Note: the PDK is modified. The flow below ran on IHP SG13G2 with a modified .lib file, in which the cells' delays, pin capacitances and power were randomly rescaled. The results are therefore not those of the original IHP SG13G2. The other PDK files (.lef, .gds, wire RC) are unchanged.

--- config.mk ---
export PLATFORM = ihp-sg13g2
export DESIGN_NAME = prog_sequencer
export DESIGN_NICKNAME = d
export VERILOG_FILES = /design/src/rtl/cpu_pkg.sv /design/src/rtl/prog_mem.sv /design/src/rtl/prog_sequencer.sv
export SDC_FILE = /design/constraint.sdc
export NUM_CORES = 1
export LEC_CHECK = 0
export BUFFER_PORTS_ARGS = -buffer_cell sg13g2_buf_4
export CORE_MARGIN = 20
export CORE_UTILIZATION = 44
export CTS_CLUSTER_DIAMETER = 50
export DETAILED_ROUTE_END_ITERATION = 16
export GPL_ROUTABILITY_DRIVEN = 0
export HOLD_SLACK_MARGIN = 0.12
export LIB_FILES = /design/modified/sg13g2_stdcell_typ_1p20V_25C.lib
export PLACE_DENSITY = 0.73
export SLEW_MARGIN = 25
export SYNTH_ARGS = -nofsm -noshare
export SYNTH_HDL_FRONTEND = slang
export SYNTH_SLANG_ARGS = --single-unit
--- constraint.sdc ---
create_clock -name clk -period 3.85 [get_ports clk]
set_clock_uncertainty 0.05 [all_clocks]
set_input_delay 0.1925 -clock clk [delete_from_list [all_inputs] [get_ports clk]]
set_output_delay 0.1925 -clock clk [all_outputs]
set_load 0.05 [all_outputs]
--- src/rtl/cpu_pkg.sv ---
// Shared definitions for the 8-bit register CPU: sequencer state encoding,
// opcode constants and the instruction word layout.
package cpu_pkg;

    localparam int unsigned INSTR_W = 8;
    localparam int unsigned OPC_W   = 4;
    localparam int unsigned REG_W   = 2;
    localparam int unsigned STATE_W = 2;

    typedef enum logic [STATE_W-1:0] {
        SEQ_IDLE  = 2'b00,
        SEQ_FETCH = 2'b01,
        SEQ_ISSUE = 2'b10,
        SEQ_HALT  = 2'b11
    } seq_state_e;

    localparam logic [OPC_W-1:0] OP_NOP = 4'b0000;
    localparam logic [OPC_W-1:0] OP_ADD = 4'b0001;
    localparam logic [OPC_W-1:0] OP_SUB = 4'b0010;
    localparam logic [OPC_W-1:0] OP_HLT = 4'b1111;

    // {opcode[7:4], dst[3:2], src[1:0]}
    typedef struct packed {
        logic [OPC_W-1:0] opcode;
        logic [REG_W-1:0] dst;
        logic [REG_W-1:0] src;
    } instr_t;

    function automatic logic is_hlt(input instr_t i_instr);
        return i_instr.opcode == OP_HLT;
    endfunction

endpackage

--- src/rtl/prog_mem.sv ---
// Program memory: DEPTH x 8 array, synchronous write, registered read.
// A write to the address being read is forwarded so it is seen immediately.
module prog_mem
    import cpu_pkg::*;
#(
    parameter int unsigned DEPTH = 16,
    parameter int unsigned AW    = $clog2(DEPTH)
) (
    input  logic               clk,
    input  logic               i_we,
    input  logic [AW-1:0]      i_waddr,
    input  logic [INSTR_W-1:0] i_wdata,
    input  logic [AW-1:0]      i_raddr,
    output logic [INSTR_W-1:0] o_rdata
);

    logic [INSTR_W-1:0] r_mem [DEPTH];
    logic [INSTR_W-1:0] r_rdata;

    always_ff @(posedge clk) begin
        if (i_we) begin
            r_mem[i_waddr] <= i_wdata;
        end
        if (i_we && (i_waddr == i_raddr)) begin
            r_rdata <= i_wdata;
        end else begin
            r_rdata <= r_mem[i_raddr];
        end
    end

    assign o_rdata = r_rdata;

endmodule

--- src/rtl/prog_sequencer.sv ---
// Instruction sequencer: fetches words from prog_mem and issues them to the
// datapath over valid/ready. Optional breakpoint logic under SEQ_BREAKPOINT_EN.
module prog_sequencer
    import cpu_pkg::*;
#(
    parameter int unsigned DEPTH = 16,
    parameter int unsigned AW    = $clog2(DEPTH)
) (
    input  logic               clk,
    input  logic               rst,
    input  logic               load_we,
    input  logic [AW-1:0]      load_addr,
    input  logic [INSTR_W-1:0] load_data,
    input  logic               run,
    input  logic               step,
    input  logic               halt_req,
    input  logic               pc_clr,
    output logic               issue_valid,
    output logic [INSTR_W-1:0] issue_instr,
    input  logic               issue_ready,
    output logic [AW-1:0]      pc,
    output logic [STATE_W-1:0] state,
    output logic               halted
`ifdef SEQ_BREAKPOINT_EN
    ,
    input  logic               bp_en,
    input  logic [AW-1:0]      bp_addr,
    output logic               bp_hit
`endif
);

    seq_state_e         r_state;
    seq_state_e         w_state_nxt;
    logic [AW-1:0]      r_pc;
    logic [AW-1:0]      w_pc_nxt;
    logic               r_run_mode;
    logic               w_run_mode_nxt;
    logic               r_halt_pend;
    logic               w_halt_pend_nxt;
    logic               r_issue_valid;
    logic               w_issue_valid_nxt;
    logic [INSTR_W-1:0] r_issue_instr;
    logic [INSTR_W-1:0] w_issue_instr_nxt;
    logic               r_halted;
    logic               w_halted_nxt;
    logic               w_mem_we;
    logic [INSTR_W-1:0] w_rd_data;
`ifdef SEQ_BREAKPOINT_EN
    logic               r_bp_hit;
    logic               w_bp_hit_nxt;
`endif

    // Program loads are only safe while nothing is being fetched or issued.
    assign w_mem_we = load_we && ((r_state == SEQ_IDLE) || (r_state == SEQ_HALT));

    // Read address follows the next pc so the word is ready during FETCH.
    prog_mem #(
        .DEPTH (DEPTH),
        .AW    (AW)
    ) u_prog_mem (
        .clk     (clk),
        .i_we    (w_mem_we),
        .i_waddr (load_addr),
        .i_wdata (load_data),
        .i_raddr (w_pc_nxt),
        .o_rdata (w_rd_data)
    );

    always_ff @(posedge clk) begin
        if (rst) begin
            r_state       <= SEQ_IDLE;
            r_pc          <= '0;
            r_run_mode    <= 1'b0;
            r_halt_pend   <= 1'b0;
            r_issue_valid <= 1'b0;
            r_issue_instr <= '0;
            r_halted      <= 1'b0;
        end else begin
            r_state       <= w_state_nxt;
            r_pc          <= w_pc_nxt;
            r_run_mode    <= w_run_mode_nxt;
            r_halt_pend   <= w_halt_pend_nxt;
            r_issue_valid <= w_issue_valid_nxt;
            r_issue_instr <= w_issue_instr_nxt;
            r_halted      <= w_halted_nxt;
        end
    end

`ifdef SEQ_BREAKPOINT_EN
    always_ff @(posedge clk) begin
        if (rst) begin
            r_bp_hit <= 1'b0;
        end else begin
            r_bp_hit <= w_bp_hit_nxt;
        end
    end

    assign bp_hit = r_bp_hit;
`endif

    always_comb begin
        w_state_nxt       = r_state;
        w_pc_nxt          = r_pc;
        w_run_mode_nxt    = r_run_mode;
        w_halt_pend_nxt   = r_halt_pend;
        w_issue_valid_nxt = 1'b0;
        w_issue_instr_nxt = r_issue_instr;
`ifdef SEQ_BREAKPOINT_EN
        w_bp_hit_nxt      = 1'b0;
`endif

        // run beats step; halt_req beats both. HALT ignores run/step entirely.
        if (r_state != SEQ_HALT) begin
            if (run) begin
                w_run_mode_nxt = 1'b1;
            end else if (step) begin
                w_run_mode_nxt = 1'b0;
            end
        end
        if (halt_req) begin
            w_run_mode_nxt = 1'b0;
        end

        case (r_state)
            SEQ_IDLE: begin
                if (pc_clr) begin
                    w_pc_nxt = '0;
                end else if (run || step) begin
                    w_state_nxt = SEQ_FETCH;
                end
            end
            SEQ_FETCH: begin
                if (halt_req) begin
                    w_state_nxt = SEQ_IDLE;
                end else if (is_hlt(instr_t'(w_rd_data))) begin
                    w_state_nxt    = SEQ_HALT;
                    w_run_mode_nxt = 1'b0;
                end else begin
                    w_state_nxt       = SEQ_ISSUE;
                    w_issue_valid_nxt = 1'b1;
                    w_issue_instr_nxt = w_rd_data;
                end
            end
            SEQ_ISSUE: begin
                w_issue_valid_nxt = 1'b1;
                if (halt_req) begin
                    w_halt_pend_nxt = 1'b1;
                end
                if (issue_ready) begin
                    w_issue_valid_nxt = 1'b0;
                    w_halt_pend_nxt   = 1'b0;
                    w_pc_nxt          = AW'(r_pc + AW'(1));
                    if (w_run_mode_nxt && !r_halt_pend) begin
                        w_state_nxt = SEQ_FETCH;
`ifdef SEQ_BREAKPOINT_EN
                        // Only continuation fetches are checked, so a fresh run steps past bp_addr.
                        if (bp_en && (w_pc_nxt == bp_addr)) begin
                            w_state_nxt    = SEQ_IDLE;
                            w_run_mode_nxt = 1'b0;
                            w_bp_hit_nxt   = 1'b1;
                        end
`endif
                    end else begin
                        w_state_nxt = SEQ_IDLE;
                    end
                end
            end
            SEQ_HALT: begin
                if (pc_clr) begin
                    w_pc_nxt    = '0;
                    w_state_nxt = SEQ_IDLE;
                end
            end
            default: begin
                w_state_nxt = SEQ_IDLE;
            end
        endcase

        w_halted_nxt = (w_state_nxt == SEQ_HALT);
    end

    assign issue_valid = r_issue_valid;
    assign issue_instr = r_issue_instr;
    assign pc          = r_pc;
    assign state       = r_state;
    assign halted      = r_halted;

endmodule

--- ihp-sg13g2_excerpts/config.mk ---
# From ihp-sg13g2/config.mk (excerpt)
# A value set with ?= is a default, which the design's own settings replace.
export DONT_USE_CELLS += \
sg13g2_lgcp_1 \
sg13g2_sighold \
sg13g2_slgcp_1 \
sg13g2_dfrbp_2
export IO_PLACER_V ?= Metal2
export IO_PLACER_H ?= Metal3
export MIN_ROUTING_LAYER    ?= Metal2
export MAX_ROUTING_LAYER    ?= Metal5
--- ihp-sg13g2_excerpts/tech.lef ---
# From ihp-sg13g2/lef/sg13g2_tech.lef (excerpt)
LAYER Metal2
  TYPE ROUTING ;
  DIRECTION VERTICAL ;
  PITCH 0.48 ;
  WIDTH 0.20 ;
END Metal2
LAYER Metal3
  TYPE ROUTING ;
  DIRECTION HORIZONTAL ;
  PITCH 0.42 ;
  WIDTH 0.20 ;
END Metal3
LAYER Metal4
  TYPE ROUTING ;
  DIRECTION VERTICAL ;
  PITCH 0.48 ;
  WIDTH 0.20 ;
END Metal4
LAYER Metal5
  TYPE ROUTING ;
  DIRECTION HORIZONTAL ;
  PITCH 0.42 ;
  WIDTH 0.20 ;
END Metal5
# From ihp-sg13g2/lef/sg13g2_stdcell.lef (excerpt)
SITE CoreSite
  CLASS CORE ;
  SIZE 0.48 BY 3.78 ;
END CoreSite
--- ihp-sg13g2_excerpts/setRC.tcl ---
# From ihp-sg13g2/setRC.tcl (excerpt)
# kohm/um and pF/um, for estimates until the routed wires are extracted.
set_layer_rc -layer Metal2 -resistance 2.53519E-03 -capacitance 1.69121E-04
set_layer_rc -layer Metal3 -resistance 1.54329E-03 -capacitance 1.82832E-04
set_layer_rc -layer Metal4 -resistance 6.31424E-04 -capacitance 1.66454E-04
set_layer_rc -layer Metal5 -resistance 6.84051E-04 -capacitance 8.57431E-05
set_wire_rc -signal -resistance 2.07259E-03 -capacitance 1.73072E-04
set_wire_rc -clock -resistance 2.48603E-03 -capacitance 1.44812E-04
--- ihp-sg13g2_excerpts/modified/cells.lib ---
/* Modified .lib (not the original IHP SG13G2 values) */
/* An excerpt, not the whole library; the values are the modified ones that the flow read. Cells:
   for some kinds of gate, the type with the most total area after synthesis (run 1). Some cells of
   the worst setup path after layout (run 1) are included. Delay tables are given for some arcs of
   that path, cut to the rows and columns near its slews and loads. Where several tables fit an
   arc's edges, the slowest sets its delay; tables that set no delay on this path are left out. The
   other tables are samples, cut to their first index points. Other cells, attributes and tables are
   omitted. */
/* /design/modified/sg13g2_stdcell_typ_1p20V_25C.lib (modified) */
library (sg13g2_stdcell_typ_1p20V_25C) {
  delay_model : table_lookup;
  capacitive_load_unit (1,pf);
  leakage_power_unit : "1pW";
  time_unit : "1ns";
  voltage_unit : "1V";
  nom_voltage : 1.2;
  power_lut_template (POWER_7x7ds1) {
    variable_1 : input_transition_time;
    variable_2 : total_output_net_capacitance;
  }
  lu_table_template (TIMING_DELAY_7x7ds1) {
    variable_1 : input_net_transition;
    variable_2 : total_output_net_capacitance;
  }
  power_lut_template (passive_POWER_7x1ds1) {
    variable_1 : input_transition_time;
  }
  cell (sg13g2_a221oi_1) {
    area : 14.5152;
    pin (Y) {
      direction : "output";
      function : "!((A1*A2)+(B1*B2)+C1)";
      timing () {
        related_pin : "A2";
        timing_sense : negative_unate;
        timing_type : combinational;
        when : "(A1 * B1 * !B2 * !C1)";
        cell_rise (TIMING_DELAY_7x7ds1) {
          index_1 ("0.0966, 0.174");
          index_2 ("0.001, 0.0234, 0.039");
          values ( \
            "0.169732, 0.398775, 0.555454", \
            "0.193173, 0.425473, 0.582401" \
          );
        }
      }
    }
    pin (A1) {
      direction : "input";
      capacitance : 0.00302588;
    }
    pin (A2) {
      direction : "input";
      capacitance : 0.00306252;
    }
    pin (B1) {
      direction : "input";
      capacitance : 0.00298302;
    }
    pin (B2) {
      direction : "input";
      capacitance : 0.003081;
    }
    pin (C1) {
      direction : "input";
      capacitance : 0.00291302;
    }
  }
  cell (sg13g2_a22oi_1) {
    area : 10.8486;
    cell_leakage_power : 151.363;
    pin (Y) {
      direction : "output";
      function : "!((A1*A2)+(B1*B2))";
      timing () {
        related_pin : "A2";
        timing_sense : negative_unate;
        timing_type : combinational;
        when : "(A1 * B1)";
        cell_fall (TIMING_DELAY_7x7ds1) {
          index_1 ("0.0186, 0.0966");
          index_2 ("0.001, 0.0234");
          values ( \
            "0.0551558, 0.163421", \
            "0.0895711, 0.20598" \
          );
        }
      }
    }
    pin (A1) {
      direction : "input";
      capacitance : 0.00316568;
    }
    pin (A2) {
      direction : "input";
      capacitance : 0.0031576;
    }
    pin (B1) {
      direction : "input";
      capacitance : 0.00309863;
    }
    pin (B2) {
      direction : "input";
      capacitance : 0.0030757;
    }
  }
  cell (sg13g2_and2_1) {
    area : 9.072;
    cell_leakage_power : 149.995;
    pin (X) {
      direction : "output";
      function : "(A*B)";
      timing () {
        related_pin : "A";
        timing_sense : positive_unate;
        timing_type : combinational;
        cell_rise (TIMING_DELAY_7x7ds1) {
          index_1 ("0.0186, 0.0966, 0.174");
          index_2 ("0.001, 0.0234");
          values ( \
            "0.052375, 0.106715", \
            "0.0778049, 0.132914", \
            "0.0944927, 0.150254" \
          );
        }
      }
    }
    pin (A) {
      direction : "input";
      capacitance : 0.00292394;
    }
    pin (B) {
      direction : "input";
      capacitance : 0.00291654;
    }
  }
  cell (sg13g2_buf_1) {
    area : 7.2576;
    pin (X) {
      direction : "output";
      function : "A";
      timing () {
        related_pin : "A";
        timing_sense : positive_unate;
        timing_type : combinational;
        cell_rise (TIMING_DELAY_7x7ds1) {
          index_1 ("0.0966, 0.174, 0.3294");
          index_2 ("0.0234, 0.039, 0.0648");
          values ( \
            "0.15072, 0.194804, 0.267337", \
            "0.172487, 0.216486, 0.289142", \
            "0.204731, 0.248648, 0.320975" \
          );
        }
      }
    }
    pin (A) {
      direction : "input";
      capacitance : 0.00230866;
    }
  }
  cell (sg13g2_buf_2) {
    area : 9.072;
    cell_leakage_power : 116.189;
    pin (X) {
      direction : "output";
      function : "A";
      internal_power () {
        related_pin : "A";
        rise_power (POWER_7x7ds1) {
          index_1 ("0.0186, 0.0966");
          index_2 ("0.001, 0.0468");
          values ( \
            "0.0109763, 0.0120902", \
            "0.0106772, 0.0115084" \
          );
        }
      }
    }
    pin (A) {
      direction : "input";
      capacitance : 0.00267165;
    }
  }
  cell (sg13g2_dfrbpq_1) {
    area : 48.9888;
    cell_leakage_power : 484.99;
    pin (Q) {
      direction : "output";
      function : "IQ";
      timing () {
        related_pin : "CLK";
        timing_sense : non_unate;
        timing_type : rising_edge;
        cell_rise (TIMING_DELAY_7x7ds1) {
          index_1 ("0.0186, 0.0966, 0.174");
          index_2 ("0.039, 0.0648, 0.108");
          values ( \
            "0.238385, 0.303068, 0.410656", \
            "0.272821, 0.337181, 0.44484", \
            "0.295804, 0.360155, 0.46778" \
          );
        }
      }
    }
    pin (CLK) {
      direction : "input";
      capacitance : 0.00224344;
      internal_power () {
        rise_power (passive_POWER_7x1ds1) {
          index_1 ("0.0186, 0.0966, 0.174");
          values ( \
            "0.00706995, 0.00682272, 0.00683962" \
          );
        }
      }
    }
    pin (D) {
      direction : "input";
      capacitance : 0.00114989;
    }
    pin (RESET_B) {
      direction : "input";
      capacitance : 0.00412019;
    }
    ff (IQ,IQN) {
      clear : "RESET_B'";
      clocked_on : "CLK";
      next_state : "D";
    }
  }
  cell (sg13g2_inv_1) {
    area : 5.4432;
    cell_leakage_power : 57.3329;
    pin (Y) {
      direction : "output";
      function : "!(A)";
      timing () {
        related_pin : "A";
        timing_sense : negative_unate;
        timing_type : combinational;
        cell_rise (TIMING_DELAY_7x7ds1) {
          index_1 ("0.0186, 0.0966, 0.174");
          index_2 ("0.001, 0.0234");
          values ( \
            "0.0195365, 0.0806521", \
            "0.0378417, 0.12101", \
            "0.0469863, 0.152978" \
          );
        }
      }
    }
    pin (A) {
      direction : "input";
      capacitance : 0.00226529;
    }
  }
  cell (sg13g2_mux2_1) {
    area : 18.144;
    cell_leakage_power : 302.997;
    pin (X) {
      direction : "output";
      function : "(!S*A0)+(S*A1)";
      internal_power () {
        related_pin : "S";
        rise_power (POWER_7x7ds1) {
          index_1 ("0.0186, 0.0966, 0.174");
          index_2 ("0.001, 0.0234");
          values ( \
            "0.00689835, 0.0071876", \
            "0.00682893, 0.00710351", \
            "0.00680521, 0.00702599" \
          );
        }
      }
    }
    pin (A0) {
      direction : "input";
      capacitance : 0.00278055;
    }
    pin (A1) {
      direction : "input";
      capacitance : 0.00288461;
    }
    pin (S) {
      direction : "input";
      capacitance : 0.00505031;
    }
  }
  cell (sg13g2_mux4_1) {
    area : 38.1024;
    pin (X) {
      direction : "output";
      function : "(A0*(!S0*!S1))+(A1*(S0*!S1))+(A2*(!S0*S1))+(A3*(S0*S1))";
      timing () {
        related_pin : "S1";
        timing_sense : positive_unate;
        timing_type : combinational;
        when : "(!A1 * A3 * S0)";
        cell_rise (TIMING_DELAY_7x7ds1) {
          index_1 ("0.0966, 0.174, 0.3294");
          index_2 ("0.001, 0.0234");
          values ( \
            "0.0815683, 0.144804", \
            "0.097738, 0.161887", \
            "0.120022, 0.186796" \
          );
        }
      }
    }
    pin (A0) {
      direction : "input";
      capacitance : 0.0027824;
    }
    pin (A1) {
      direction : "input";
      capacitance : 0.00275974;
    }
    pin (A2) {
      direction : "input";
      capacitance : 0.00278105;
    }
    pin (A3) {
      direction : "input";
      capacitance : 0.00284281;
    }
    pin (S0) {
      direction : "input";
      capacitance : 0.00824878;
    }
    pin (S1) {
      direction : "input";
      capacitance : 0.00501805;
    }
  }
  cell (sg13g2_nand2b_1) {
    area : 9.072;
    cell_leakage_power : 106.753;
    pin (Y) {
      direction : "output";
      function : "!(!A_N*B)";
    }
    pin (A_N) {
      direction : "input";
      capacitance : 0.0022646;
    }
    pin (B) {
      direction : "input";
      capacitance : 0.00305562;
    }
  }
  cell (sg13g2_nand3_1) {
    area : 9.072;
    pin (Y) {
      direction : "output";
      function : "!(A*B*C)";
      timing () {
        related_pin : "C";
        timing_sense : negative_unate;
        timing_type : combinational;
        cell_fall (TIMING_DELAY_7x7ds1) {
          index_1 ("0.174, 0.3294");
          index_2 ("0.001, 0.0234");
          values ( \
            "0.123862, 0.310227", \
            "0.152829, 0.366332" \
          );
        }
      }
    }
    pin (A) {
      direction : "input";
      capacitance : 0.00290857;
    }
    pin (B) {
      direction : "input";
      capacitance : 0.00303958;
    }
    pin (C) {
      direction : "input";
      capacitance : 0.00300896;
    }
  }
  cell (sg13g2_nor2_1) {
    area : 7.2576;
    cell_leakage_power : 64.6803;
    pin (Y) {
      direction : "output";
      function : "!(A+B)";
      timing () {
        related_pin : "A";
        timing_sense : negative_unate;
        timing_type : combinational;
        cell_rise (TIMING_DELAY_7x7ds1) {
          index_1 ("0.0186, 0.0966, 0.174");
          index_2 ("0.001, 0.0234, 0.039");
          values ( \
            "0.0474011, 0.195396, 0.296846", \
            "0.07414, 0.230565, 0.332357", \
            "0.0886688, 0.261251, 0.364341" \
          );
        }
      }
    }
    pin (A) {
      direction : "input";
      capacitance : 0.00231092;
    }
    pin (B) {
      direction : "input";
      capacitance : 0.00221849;
    }
  }
  cell (sg13g2_o21ai_1) {
    area : 9.072;
    cell_leakage_power : 81.0496;
    pin (Y) {
      direction : "output";
      function : "!((A1+A2)*B1)";
      timing () {
        related_pin : "A1";
        timing_sense : negative_unate;
        timing_type : combinational;
        cell_rise (TIMING_DELAY_7x7ds1) {
          index_1 ("0.0186, 0.0966");
          index_2 ("0.001, 0.0234");
          values ( \
            "0.0541416, 0.181138", \
            "0.0772321, 0.207386" \
          );
        }
      }
    }
    pin (A1) {
      direction : "input";
      capacitance : 0.00354013;
    }
    pin (A2) {
      direction : "input";
      capacitance : 0.00350763;
    }
    pin (B1) {
      direction : "input";
      capacitance : 0.00337011;
    }
  }
  cell (sg13g2_or3_1) {
    area : 12.7008;
    cell_leakage_power : 79.2499;
    pin (X) {
      direction : "output";
      function : "(A+B+C)";
      timing () {
        related_pin : "A";
        timing_sense : positive_unate;
        timing_type : combinational;
        cell_rise (TIMING_DELAY_7x7ds1) {
          index_1 ("0.0186, 0.0966");
          index_2 ("0.001, 0.0234");
          values ( \
            "0.0774677, 0.158636", \
            "0.12653, 0.208172" \
          );
        }
      }
    }
    pin (A) {
      direction : "input";
      capacitance : 0.00215321;
    }
    pin (B) {
      direction : "input";
      capacitance : 0.00209793;
    }
    pin (C) {
      direction : "input";
      capacitance : 0.00199456;
    }
  }
  cell (sg13g2_tiehi) {
    area : 7.2576;
    cell_leakage_power : 47.0335;
    pin (L_HI) {
      direction : "output";
      function : "1";
    }
  }
  cell (sg13g2_xnor2_1) {
    area : 14.5152;
    cell_leakage_power : 210.348;
    pin (Y) {
      direction : "output";
      function : "!(A^B)";
      timing () {
        related_pin : "A";
        timing_sense : non_unate;
        timing_type : combinational;
        cell_rise (TIMING_DELAY_7x7ds1) {
          index_1 ("0.0186, 0.0966");
          index_2 ("0.001, 0.0234");
          values ( \
            "0.0538521, 0.184551", \
            "0.0811184, 0.216397" \
          );
        }
      }
    }
    pin (A) {
      direction : "input";
      capacitance : 0.00455365;
    }
    pin (B) {
      direction : "input";
      capacitance : 0.00412153;
    }
  }
}
The following results are with the modified .lib, not the original.
# The excerpt's cells in the synthesized netlist (run 1)
# synth_cells_by_type
cell	n	total_area_um2
dfrbpq_1	150	7348.3
mux2_1	132	2395.0
mux4_1	36	1371.7
buf_2	18	163.3
a22oi_1	13	141.0
buf_1	18	130.6
nor2_1	18	130.6
nand2b_1	9	81.6
and2_1	7	63.5
inv_1	11	59.9
nand3_1	6	54.4
o21ai_1	6	54.4
xnor2_1	2	29.0
a221oi_1	1	14.5
or3_1	1	12.7
tiehi	1	7.3
types not in the excerpt (16)	62	780.2
all cells	491	12838.2

# Slew, load and delay along the final worst setup path (run 1)
# With extracted wires. A load is pins plus wire; the timer also models wire resistance, so a delay can differ from the table's value at that load.
# layout_path_start
path_type	reg2reg
launch_clk_at_ns	0.3784
# layout_path_arcs
cell	arc	edges	input_wire_delay_ns	input_transition_ns	output_load_pF	arc_delay_ns
dfrbpq_1	CLK -> Q	rise -> rise	0.0000	0.0250	0.0549	0.2800
buf_1	A -> X	rise -> rise	0.0006	0.2042	0.0325	0.2040
buf_1	A -> X	rise -> rise	0.0007	0.1403	0.0565	0.2553
buf_1	A -> X	rise -> rise	0.0009	0.2369	0.0498	0.2592
mux4_1	S1 -> X	rise -> rise	0.0004	0.2101	0.0072	0.1207
a22oi_1	A2 -> Y	rise -> fall	0.0001	0.0421	0.0137	0.1283
a22oi_1	B1 -> Y	fall -> rise	0.0002	0.1593	0.0132	0.2112
nand3_1	C -> Y	rise -> fall	0.0001	0.1800	0.0086	0.1889
a221oi_1	A2 -> Y	fall -> rise	0.0000	0.1382	0.0038	0.2116
dlygate4sd3_1	A -> X	rise -> rise	0.0000	0.1388	0.0026	0.4119
# layout_path_end
t_arrival_ns	2.6527
required_ns	4.0753
path_slack_ns	1.4227

The following results are with the modified .lib, not the original.
==> metrics.cfg, run 1 <==
[run_status]
status = complete, but fails checks
violations = fanout limit

[setup_path]
rrSetupSlack_ns = 1.42
path_buf_inv = 4
slowest_stage = dlygate4sd3_1
path_common_cell = buf_1
worstPathCellList = buf_1 -> buf_1 -> buf_1 -> mux4_1 -> a22oi_1 -> a22oi_1 -> nand3_1 -> a221oi_1 -> dlygate4sd3_1
crit_family = buffers and inverters
r2r_cells = 9
crit_required_ns = 4.08
startpoint_type = flop
critPathMaxFanout = 7
path_class = reg -> reg
reg2reg_to = halted
critPathCaptureType = flop
cp.arrival_ns = 2.65
critPathMaxStageDelay_ns = 0.41

[cts]
cts_resized = 0
htreeDepth = 5
max-clock-path-buffers = 3
clkTransAtPathRegs_ns = 0.03
cts_tree = done
cts_setup_buffers = 0
cts_hold_buf = 17
cts.sink_count = 150
clock-root-buffer = buf_8
cts_made_buffers = 49
insertion_delay_ns = 0.38

[grt]
metal2_usage = 0.1757
grt_start_max_net_pins = 17
antenna_found_initial = 0
track_usage = 0.07086
metal4_usage = 0
overflow = 0
grt.busiest_layer = Metal2
grt_pass1_vias = 4731
grtUsagemetal3 = 0.1144
grt_pass1_wl_um = 35090

[worst_hold_path]
min_to = u_prog_mem.r_mem[4][6]
min_path_type = in -> reg
holdPathStages = 3
worstHoldStart = load_addr[1]

[logic_synthesis]
synth_top_cell_by_area = dfrbpq_1
post-synth-top-count-cell = dfrbpq_1
synth_area_leaders = dfrbpq_1 (57%), mux2_1 (19%), mux4_1 (11%)
synth_area_per_cell_sq_um = 26.15
syn-cell-area_sq_mm = 0.01284
ys_ff_latch = 150
netlist_instances = 491
yosys_warnings = 1
synth-main-ff-cell = dfrbpq_1
synth_common_cells = dfrbpq_1 (150), mux2_1 (132), mux4_1 (36)
yosysSeqAreaShare = 0.5724
synth_top_area_frac = 0.5724
yosysUniqueCellTypes = 32

[floorplanning]
fp.dieW_um = 210.8
die-area_sq_mm = 0.04445
taps = 0
rows = 44
ioPinCount = 36
die_h_um = 210.8
start_util = 0.4530
core-area_sq_mm = 0.02834

[timing]
worstMarginPinSlew_ns = 0.9123
drv_fanout = 1
timing.final.crit_share = 0.6305
timing.fmax_ghz = 0.4120
finalHoldViolCount = 0
setup_viol = 0
relSlewSlack = 0.6361
rsz0062_at_grt = false
period_needed_ns = 2.427
slew_viol_final = 0
setup_tns_ns = 0

[detailed_routing]
wire_per_inst_um = 31.20
drtPass1Iterations = 4
drt_iter0_drc = 218
drt-vias-per-instance = 5.909
ant_nets = 0
vias = 4349
routed_wl_um = 22960
drc = 0

[finish]
synthToLayoutAreaGrowth_pct = 24.17
design_area_sq_mm = 0.01594
drive_gt1_frac = 0.1223
antenna_cells = 0
nets = 748

[placement]
port-buffer-count = 35
place_area_sq_mm = 0.01409
dp_hpwl_um = 15920

[pwr]
irDropWorstVdd_v = 0.003288
power_switching_uw = 773.2
p_comb_frac = 0.087
power_frac_clock = 0.478
switching_share = 0.1910
p_int_uw = 3274
seq_power_share = 0.435
power.leakage_uw = 0.7470
power-per-cell-area_mw_per_mm2 = 253.9

[flow_run]
cap_violations = 0

## logic make-up (layout without fill, tap and decap cells)
kind of cell | after synthesis | count (layout) | share of synthesized area
AO/OA/AOI/OAI | 36 | 36 | 0.02879
AND/OR/NAND/NOR | 75 | 75 | 0.05215
multiplexers | 168 | 168 | 0.2934
XOR/XNOR | 3 | 3 | 0.003392
buffers and inverters | 58 | 154 | 0.04932
flip-flops | 150 | 150 | 0.5724
other | 1 | 150 | 0.0005653
## state kept, by name, summed over array words and instances, names as in the netlist, named ones only
signal	count
issue_instr	8
issue_valid	1
u_prog_mem.r_mem	128
pc	4
r_run_mode	1
r_halt_pend	1
state	2
halted	1
## layout make-up
type | count | area, sq um
sequential | 150 | 7348
fill | 1415 | 12400
timing repair buffer | 84 | 1018
inverter | 11 | 59.88
tie | 150 | 1089
clock buffer | 59 | 1577
multi-input combinational | 282 | 4850
## power groups by stage
stage / registers [uW] / logic (uW) / clock network [uW]
2_1_floorplan: 1720 / 254 / 0
3_3_place_gp: 1750 / 321 / 0
3_5_place_dp: 1770 / 332 / 0
4_1_cts: 1760 / 349 / 1950
5_1_grt: 1790 / 385 / 2020
6_report: 1760 / 351 / 1940
## worst register-to-register path: stages, from the launching register on
cell           delay [ns]
dfrbpq_1             0.28
buf_1                0.20
buf_1                0.26
buf_1                0.26
mux4_1               0.12
a22oi_1              0.13
a22oi_1              0.21
nand3_1              0.19
a221oi_1             0.21
dlygate4sd3_1        0.41
## layer usage
metal	up-vias	part of all wire	routed length (um)
Metal1	2261	-	-
Metal5	-	0	0
Metal2	1998	0.52	11990
Metal3	90	0.45	10300
Metal4	0	0.029	667
## layout by cell type (no fill, tap or decap), types with 4 or more instances in the layout
cell,instances
and2_1,7
dlygate4sd3_1,17
inv_1,11
tiehi,150
a21o_1,4
dfrbpq_1,150
buf_8,33
mux2_1,132
a22oi_1,13
buf_4,35
buf_16,16
nor2_1,18
nor2b_1,10
nand2_1,11
buf_1,42
nand2b_1,9
a21oi_1,12
nand3_1,6
mux4_1,36
o21ai_1,6
## worst max path at each step
stage,startpoint,end,slack (ns),cells after the start
2_1_floorplan,state[1],u_prog_mem.r_mem[13][0],2.43,8
3_3_place_gp,flop,issue_instr[2],1.83,8
3_5_place_dp,flop,issue_instr[7],1.76,7
4_1_cts,flop,halted,1.44,9
5_1_grt,flop,halted,1.29,9
6_report,flop,halted,1.42,9
## metrics by stage
| stage | instances | power, uW | setup slack, ns | hold slack [ns] | util |
|---|---|---|---|---|---|
| floorplan | 640 | 1977 | 2.425 | 0.1978 | - |
| global placement | 660 | 2076 | 1.830 | 0.2101 | 0.4971 |
| detailed placement | 660 | 2103 | 1.762 | 0.2123 | 0.4971 |
| CTS | 736 | 4062 | 1.443 | 0.1588 | 0.5625 |
| global route | 736 | 4196 | 1.285 | 0.1492 | 0.5625 |
| finish | 736 | 4048 | 1.423 | 0.1748 | 0.5625 |
No activity file was read; power rests on OpenSTA's default activity.
==> run 2, diff against run 1 <==
ABC_AREA = 1   (was not set)
PLACE_DENSITY = 0.72   (was 0.73)
clock period = 2.3 ns   (was 3.85 ns; I/O delays follow)
The following results are with the modified .lib, not the original.
==> metrics.cfg, run 2 <==
[pwr]
seq_power_share = 0.422
p_comb_frac = 0.113
power-per-cell-area_mw_per_mm2 = 413.1
power_frac_clock = 0.465
total_power_uw = 7023
p_int_uw = 5495
switching_share = 0.2174
power.leakage_uw = 0.8013
power_switching_uw = 1527
irDropWorstVdd_v = 0.006646

[logic_synthesis]
netlist_instances = 836
yosysUniqueCellTypes = 33
syn-cell-area_sq_mm = 0.01403
synth_top_cell_by_area = dfrbpq_1
synth_common_cells = nor2_1 (157), dfrbpq_1 (150), a21oi_1 (144)
synth_top_area_frac = 0.5237
yosysSeqAreaShare = 0.5237
synth-main-ff-cell = dfrbpq_1
synth_area_leaders = dfrbpq_1 (52%), a21oi_1 (9.3%), nor2_1 (8.1%)
post-synth-top-count-cell = nor2_1
synth_area_per_cell_sq_um = 16.78
ys_ff_latch = 150
yosys_warnings = 1

[cts]
clkTransAtPathRegs_ns = 0.03
htreeDepth = 5
insertion_delay_ns = 0.38
cts_tree = done
cts.sink_count = 150
clock-root-buffer = buf_8
cts_made_buffers = 49
max-clock-path-buffers = 3
cts_resized = 0

[finish]
regMostFlops = u_prog_mem.r_mem
fillCellCount = 1685
largest_reg_flops = 128
synthToLayoutAreaGrowth_pct = 21.17
antenna_cells = 0
final_common_cell = nor2_1
fin_util = 0.5490
drive_gt1_frac = 0.1445
final_cell_mix = nor2_1 (157), dfrbpq_1 (150), tiehi (150), a21oi_1 (144), o21ai_1 (100)
nets = 1140

[grt]
grtUsagemetal3 = 0.1163
grt_pass1_wl_um = 41110
track_usage = 0.07401
metal2_usage = 0.1857
grt_pass1_vias = 6361
metal4_usage = 0.001934
grt_start_max_net_pins = 17
overflow = 0
grt.busiest_layer = Metal2
antenna_found_initial = 0

[timing]
drv_fanout = 1
finalHoldViolCount = 0
timing.fmax_ghz = 0.4692
setup_tns_ns = 0
relSlewSlack = 0.8215
setup_viol = 0
rsz0062_at_grt = false
slew_viol_final = 0
period_needed_ns = 2.131
worstMarginPinSlew_ns = 0.4477
timing.final.crit_share = 0.9267

[floorplanning]
ioPinCount = 36
fp.dieW_um = 218.6
rows = 46
die_h_um = 218.6
taps = 0
core-area_sq_mm = 0.03096
die-area_sq_mm = 0.04777
start_util = 0.4531

[detailed_routing]
ant_nets = 0
drt-vias-per-instance = 5.562
drc = 0
vias = 6274
routed_wl_um = 26040
drtPass1Iterations = 6
drt_iter0_drc = 250
wire_per_inst_um = 23.09

[placement]
dp_hpwl_um = 19480
port-buffer-count = 35

[setup_path]
crit_required_ns = 2.53
critPathMaxFanout = 8
startpoint_type = flop
path_class = reg -> reg
cp.arrival_ns = 2.36
critPathCaptureType = flop

[flow_run]
cap_violations = 0

[run_status]
violations = fanout limit
status = complete, but fails checks

[worst_hold_path]
min_path_type = in -> reg

==> run 2: cell count changes after synthesis, sizes merged, moves of 6 or more <==
| cell | before | now |
|---|---|---|
| mux4 | 36 | 0 |
| mux2 | 132 | 0 |
| inv | 11 | 59 |
| nor2 | 18 | 187 |
| nor3 | 5 | 34 |
| buf | 46 | 54 |
| nand2b | 10 | 4 |
| a21oi | 12 | 160 |
| o21ai | 6 | 100 |
| nand2 | 11 | 52 |
==> run 2: worst max-delay path: stages, from the launching register on <==
cell and delay, ns:
dfrbpq_1 0.22, xnor2_1 0.20, buf_1 0.17, nand3_1 0.10, buf_1 0.18, nor3_2 0.20
nand2_1 0.10, dlygate4sd3_1 0.41, o21ai_1 0.03, dlygate4sd3_1 0.38
==> run 2: path summary, 6_finish.rpt <==
| kind | start | to | slack [ns] | cells after the start |
|---|---|---|---|---|
| setup / recovery | state[1] | u_prog_mem.r_mem[9][7] | 0.17 | 9 |
| hold / removal | load_addr[2] | u_prog_mem.r_mem[5][6] | 0.17 | 4 |
| setup reg to reg | state[1] | u_prog_mem.r_mem[9][7] | 0.17 | 9 |
| hold reg to reg | u_prog_mem.r_mem[15][3] | u_prog_mem.r_mem[15][3] | 0.21 | 2 |
==> run 2: stage by stage <==
| step | instance area (sq um) | setup WS, ns | std cells | hold WS [ns] |
|---|---|---|---|---|
| final | 17000 | 0.1687 | 1128 | 0.1660 |
| after global routing | 17000 | 0.02331 | 1128 | 0.1752 |
| after CTS | 16990 | 0.1167 | 1126 | 0.1350 |
| after detailed placement | 15080 | 0.3810 | 1047 | 0.2067 |
| after global placement | 15080 | 0.4843 | 1047 | 0.2041 |
| after floorplan | 15110 | 1.016 | 985 | 0.1600 |
==> run 2: what timing repair did <==
action,CTS,global route
setup buffers,0,2
hold endpoints to repair,90,0
hold buffers,20,0
setup endpoints to repair,0,1
==> run 2: area by class of cell <==
class                           count  area (sq um)  area share
Sequential cell                   150          7348      0.4322
Multi-Input combinational cell    572          5173      0.3043
Clock buffer                       59          1577     0.09274
Timing Repair Buffer              138          1442     0.08485
Tie cell                          150          1089     0.06403
Inverter                           59         372.0     0.02188
==> run 2: cells by family (layout without fill, tap and decap cells) <==
family / after synthesis / after routing / synth area share
AO/OA/AOI/OAI: 274 / 274 / 0.1859
other: 1 / 150 / 0.0005173
AND/OR/NAND/NOR: 297 / 297 / 0.1817
buffers and inverters: 113 / 256 / 0.1071
flip-flops: 150 / 150 / 0.5237
XOR/XNOR: 1 / 1 / 0.001035
==> run 2: power groups by stage <==
| stage | Combinational (uW) | Sequential, uW | Clock, uW |
|---|---|---|---|
| global placement | 733 | 2960 | 0 |
| detailed placement | 758 | 2980 | 0 |
| floorplan | 563 | 2920 | 0 |
| global route | 909 | 3010 | 3410 |
| CTS | 793 | 2960 | 3280 |
| finish | 796 | 2960 | 3270 |
==> run 2: per-layer routing <==
metal,vias up,wire length [um]
Metal1,3328,-
Metal2,2822,14200
Metal3,124,11200
Metal4,0,643
Metal5,-,0
==> run 3, diff against run 2 <==
ABC_CLOCK_PERIOD_IN_PS = 2450   (was not set)
CORE_UTILIZATION = 40   (was 44)
PLACE_DENSITY = 0.67   (was 0.72)
clock period = 2.45 ns   (was 2.3 ns; I/O delays follow)
The following results are with the modified .lib, not the original.
==> metrics.cfg, run 3 (synthesized netlist as in run 2, its figures left out) <==
[worst_hold_path]
min_path_type = in -> reg
holdPathStages = 4

[floorplanning]
rows = 48
start_util = 0.4141
taps = 0
die-area_sq_mm = 0.05166
fp.dieW_um = 227.3
die_h_um = 227.3
ioPinCount = 36
core-area_sq_mm = 0.03388

[grt]
grt_pass1_vias = 6325
grt_pass1_wl_um = 41520
metal2_usage = 0.1704
grt_start_max_net_pins = 17
grtUsagemetal3 = 0.1134
metal4_usage = 0.002221
grt.busiest_layer = Metal2
overflow = 0
antenna_found_initial = 0
track_usage = 0.06991

[cts]
cts_resized = 0
cts_setup_buffers = 0
htreeDepth = 5
cts.sink_count = 150
insertion_delay_ns = 0.38
cts_made_buffers = 49
clock-root-buffer = buf_8
clkTransAtPathRegs_ns = 0.02
max-clock-path-buffers = 3
cts_tree = done

[timing]
worst_hold_slack_ns = 0.1605
setup_viol = 0
timing.fmax_ghz = 0.4474
timing.final.crit_share = 0.9124
slew_viol_final = 0
rsz0062_at_grt = false
relSlewSlack = 0.7955
period_needed_ns = 2.235
drv_fanout = 1
finalHoldViolCount = 0
worstMarginPinSlew_ns = 0.5128
setup_tns_ns = 0

[pwr]
p_int_uw = 5158
power.leakage_uw = 0.9468
irDropWorstVdd_v = 0.01429
total_power_uw = 6572
switching_share = 0.2151
p_comb_frac = 0.113
seq_power_share = 0.423
power-per-cell-area_mw_per_mm2 = 386.4
power_switching_uw = 1414
power_frac_clock = 0.464

[flow_run]
cap_violations = 0

[detailed_routing]
drt-vias-per-instance = 5.454
drc = 0
drt_iter0_drc = 228
ant_nets = 0
wire_per_inst_um = 23.23
drtPass1Iterations = 4
routed_wl_um = 26140
vias = 6136

[finish]
synthToLayoutAreaGrowth_pct = 21.22
drive_gt1_frac = 0.1458
largest_reg_flops = 128
nets = 1137
final_cell_mix = nor2_1 (157), dfrbpq_1 (150), tiehi (150), a21oi_1 (144), o21ai_1 (100)
regMostFlops = u_prog_mem.r_mem
fin_util = 0.5020
antenna_cells = 0
final_common_cell = nor2_1

[placement]
port-buffer-count = 35
dp_hpwl_um = 19790

[setup_path]
crit_required_ns = 2.67
startpoint_type = flop
critPathMaxFanout = 7
path_class = reg -> reg
r2r_cells = 7
cp.arrival_ns = 2.46
critPathCaptureType = flop

[run_status]
violations = fanout limit
status = complete, but fails checks

-- run 3: per-layer routing --
layer,up-vias,wire length [um]
Metal1,3328,-
Metal2,2702,13780
Metal3,106,11530
Metal4,0,826
Metal5,-,0
-- run 3: worst paths after layout --
kind | startpoint | slack (ns) | endpoint
worst max-delay path | state[1] | 0.21 | u_prog_mem.r_mem[15][6]
worst min-delay path | load_addr[2] | 0.16 | u_prog_mem.r_mem[5][5]
worst max register to register | state[1] | 0.21 | u_prog_mem.r_mem[15][6]
worst min register to register | u_prog_mem.r_mem[11][5] | 0.22 | u_prog_mem.r_mem[11][5]
-- run 3: what timing repair did --
| item | in CTS | in global routing |
|---|---|---|
| hold buffers | 23 | 0 |
| setup endpoints to repair | 0 | 0 |
| endpoints found under the hold margin | 93 | 0 |
-- run 3: layout make-up --
class                           instances  area [sq um]
Fill cell                            1925         16870
Sequential cell                       150          7348
Multi-Input combinational cell        572          5173
Clock buffer                           59          1577
Timing Repair Buffer                  135          1450
Tie cell                              150          1089
Inverter                               59         372.0
-- run 3: critical path: stages (launching register included) --
cell	delay [ns]
dfrbpq_1	0.20
xnor2_1	0.22
nand3_1	0.43
nor3_2	0.29
nand2_1	0.12
dlygate4sd3_1	0.42
o21ai_1	0.03
dlygate4sd3_1	0.37
-- run 3: per-stage QoR --
| step | instance area, sq um | setup WS [ns] | instances |
|---|---|---|---|
| final | 17010 | 0.2147 | 1125 |
| after detailed placement | 15060 | 0.4802 | 1043 |
| after floorplan | 15110 | 1.166 | 985 |
| after CTS | 17010 | 0.2386 | 1125 |
| after global placement | 15060 | 0.5806 | 1043 |
| after global routing | 17010 | 0.02811 | 1125 |
-- run 3: power groups by stage --
stage	clock, uW	sequential [uW]	combinational, uW
2_1_floorplan	0	2740	528
3_3_place_gp	0	2790	692
3_5_place_dp	0	2800	710
4_1_cts	3080	2780	744
5_1_grt	3200	2820	854
6_report	3050	2780	744
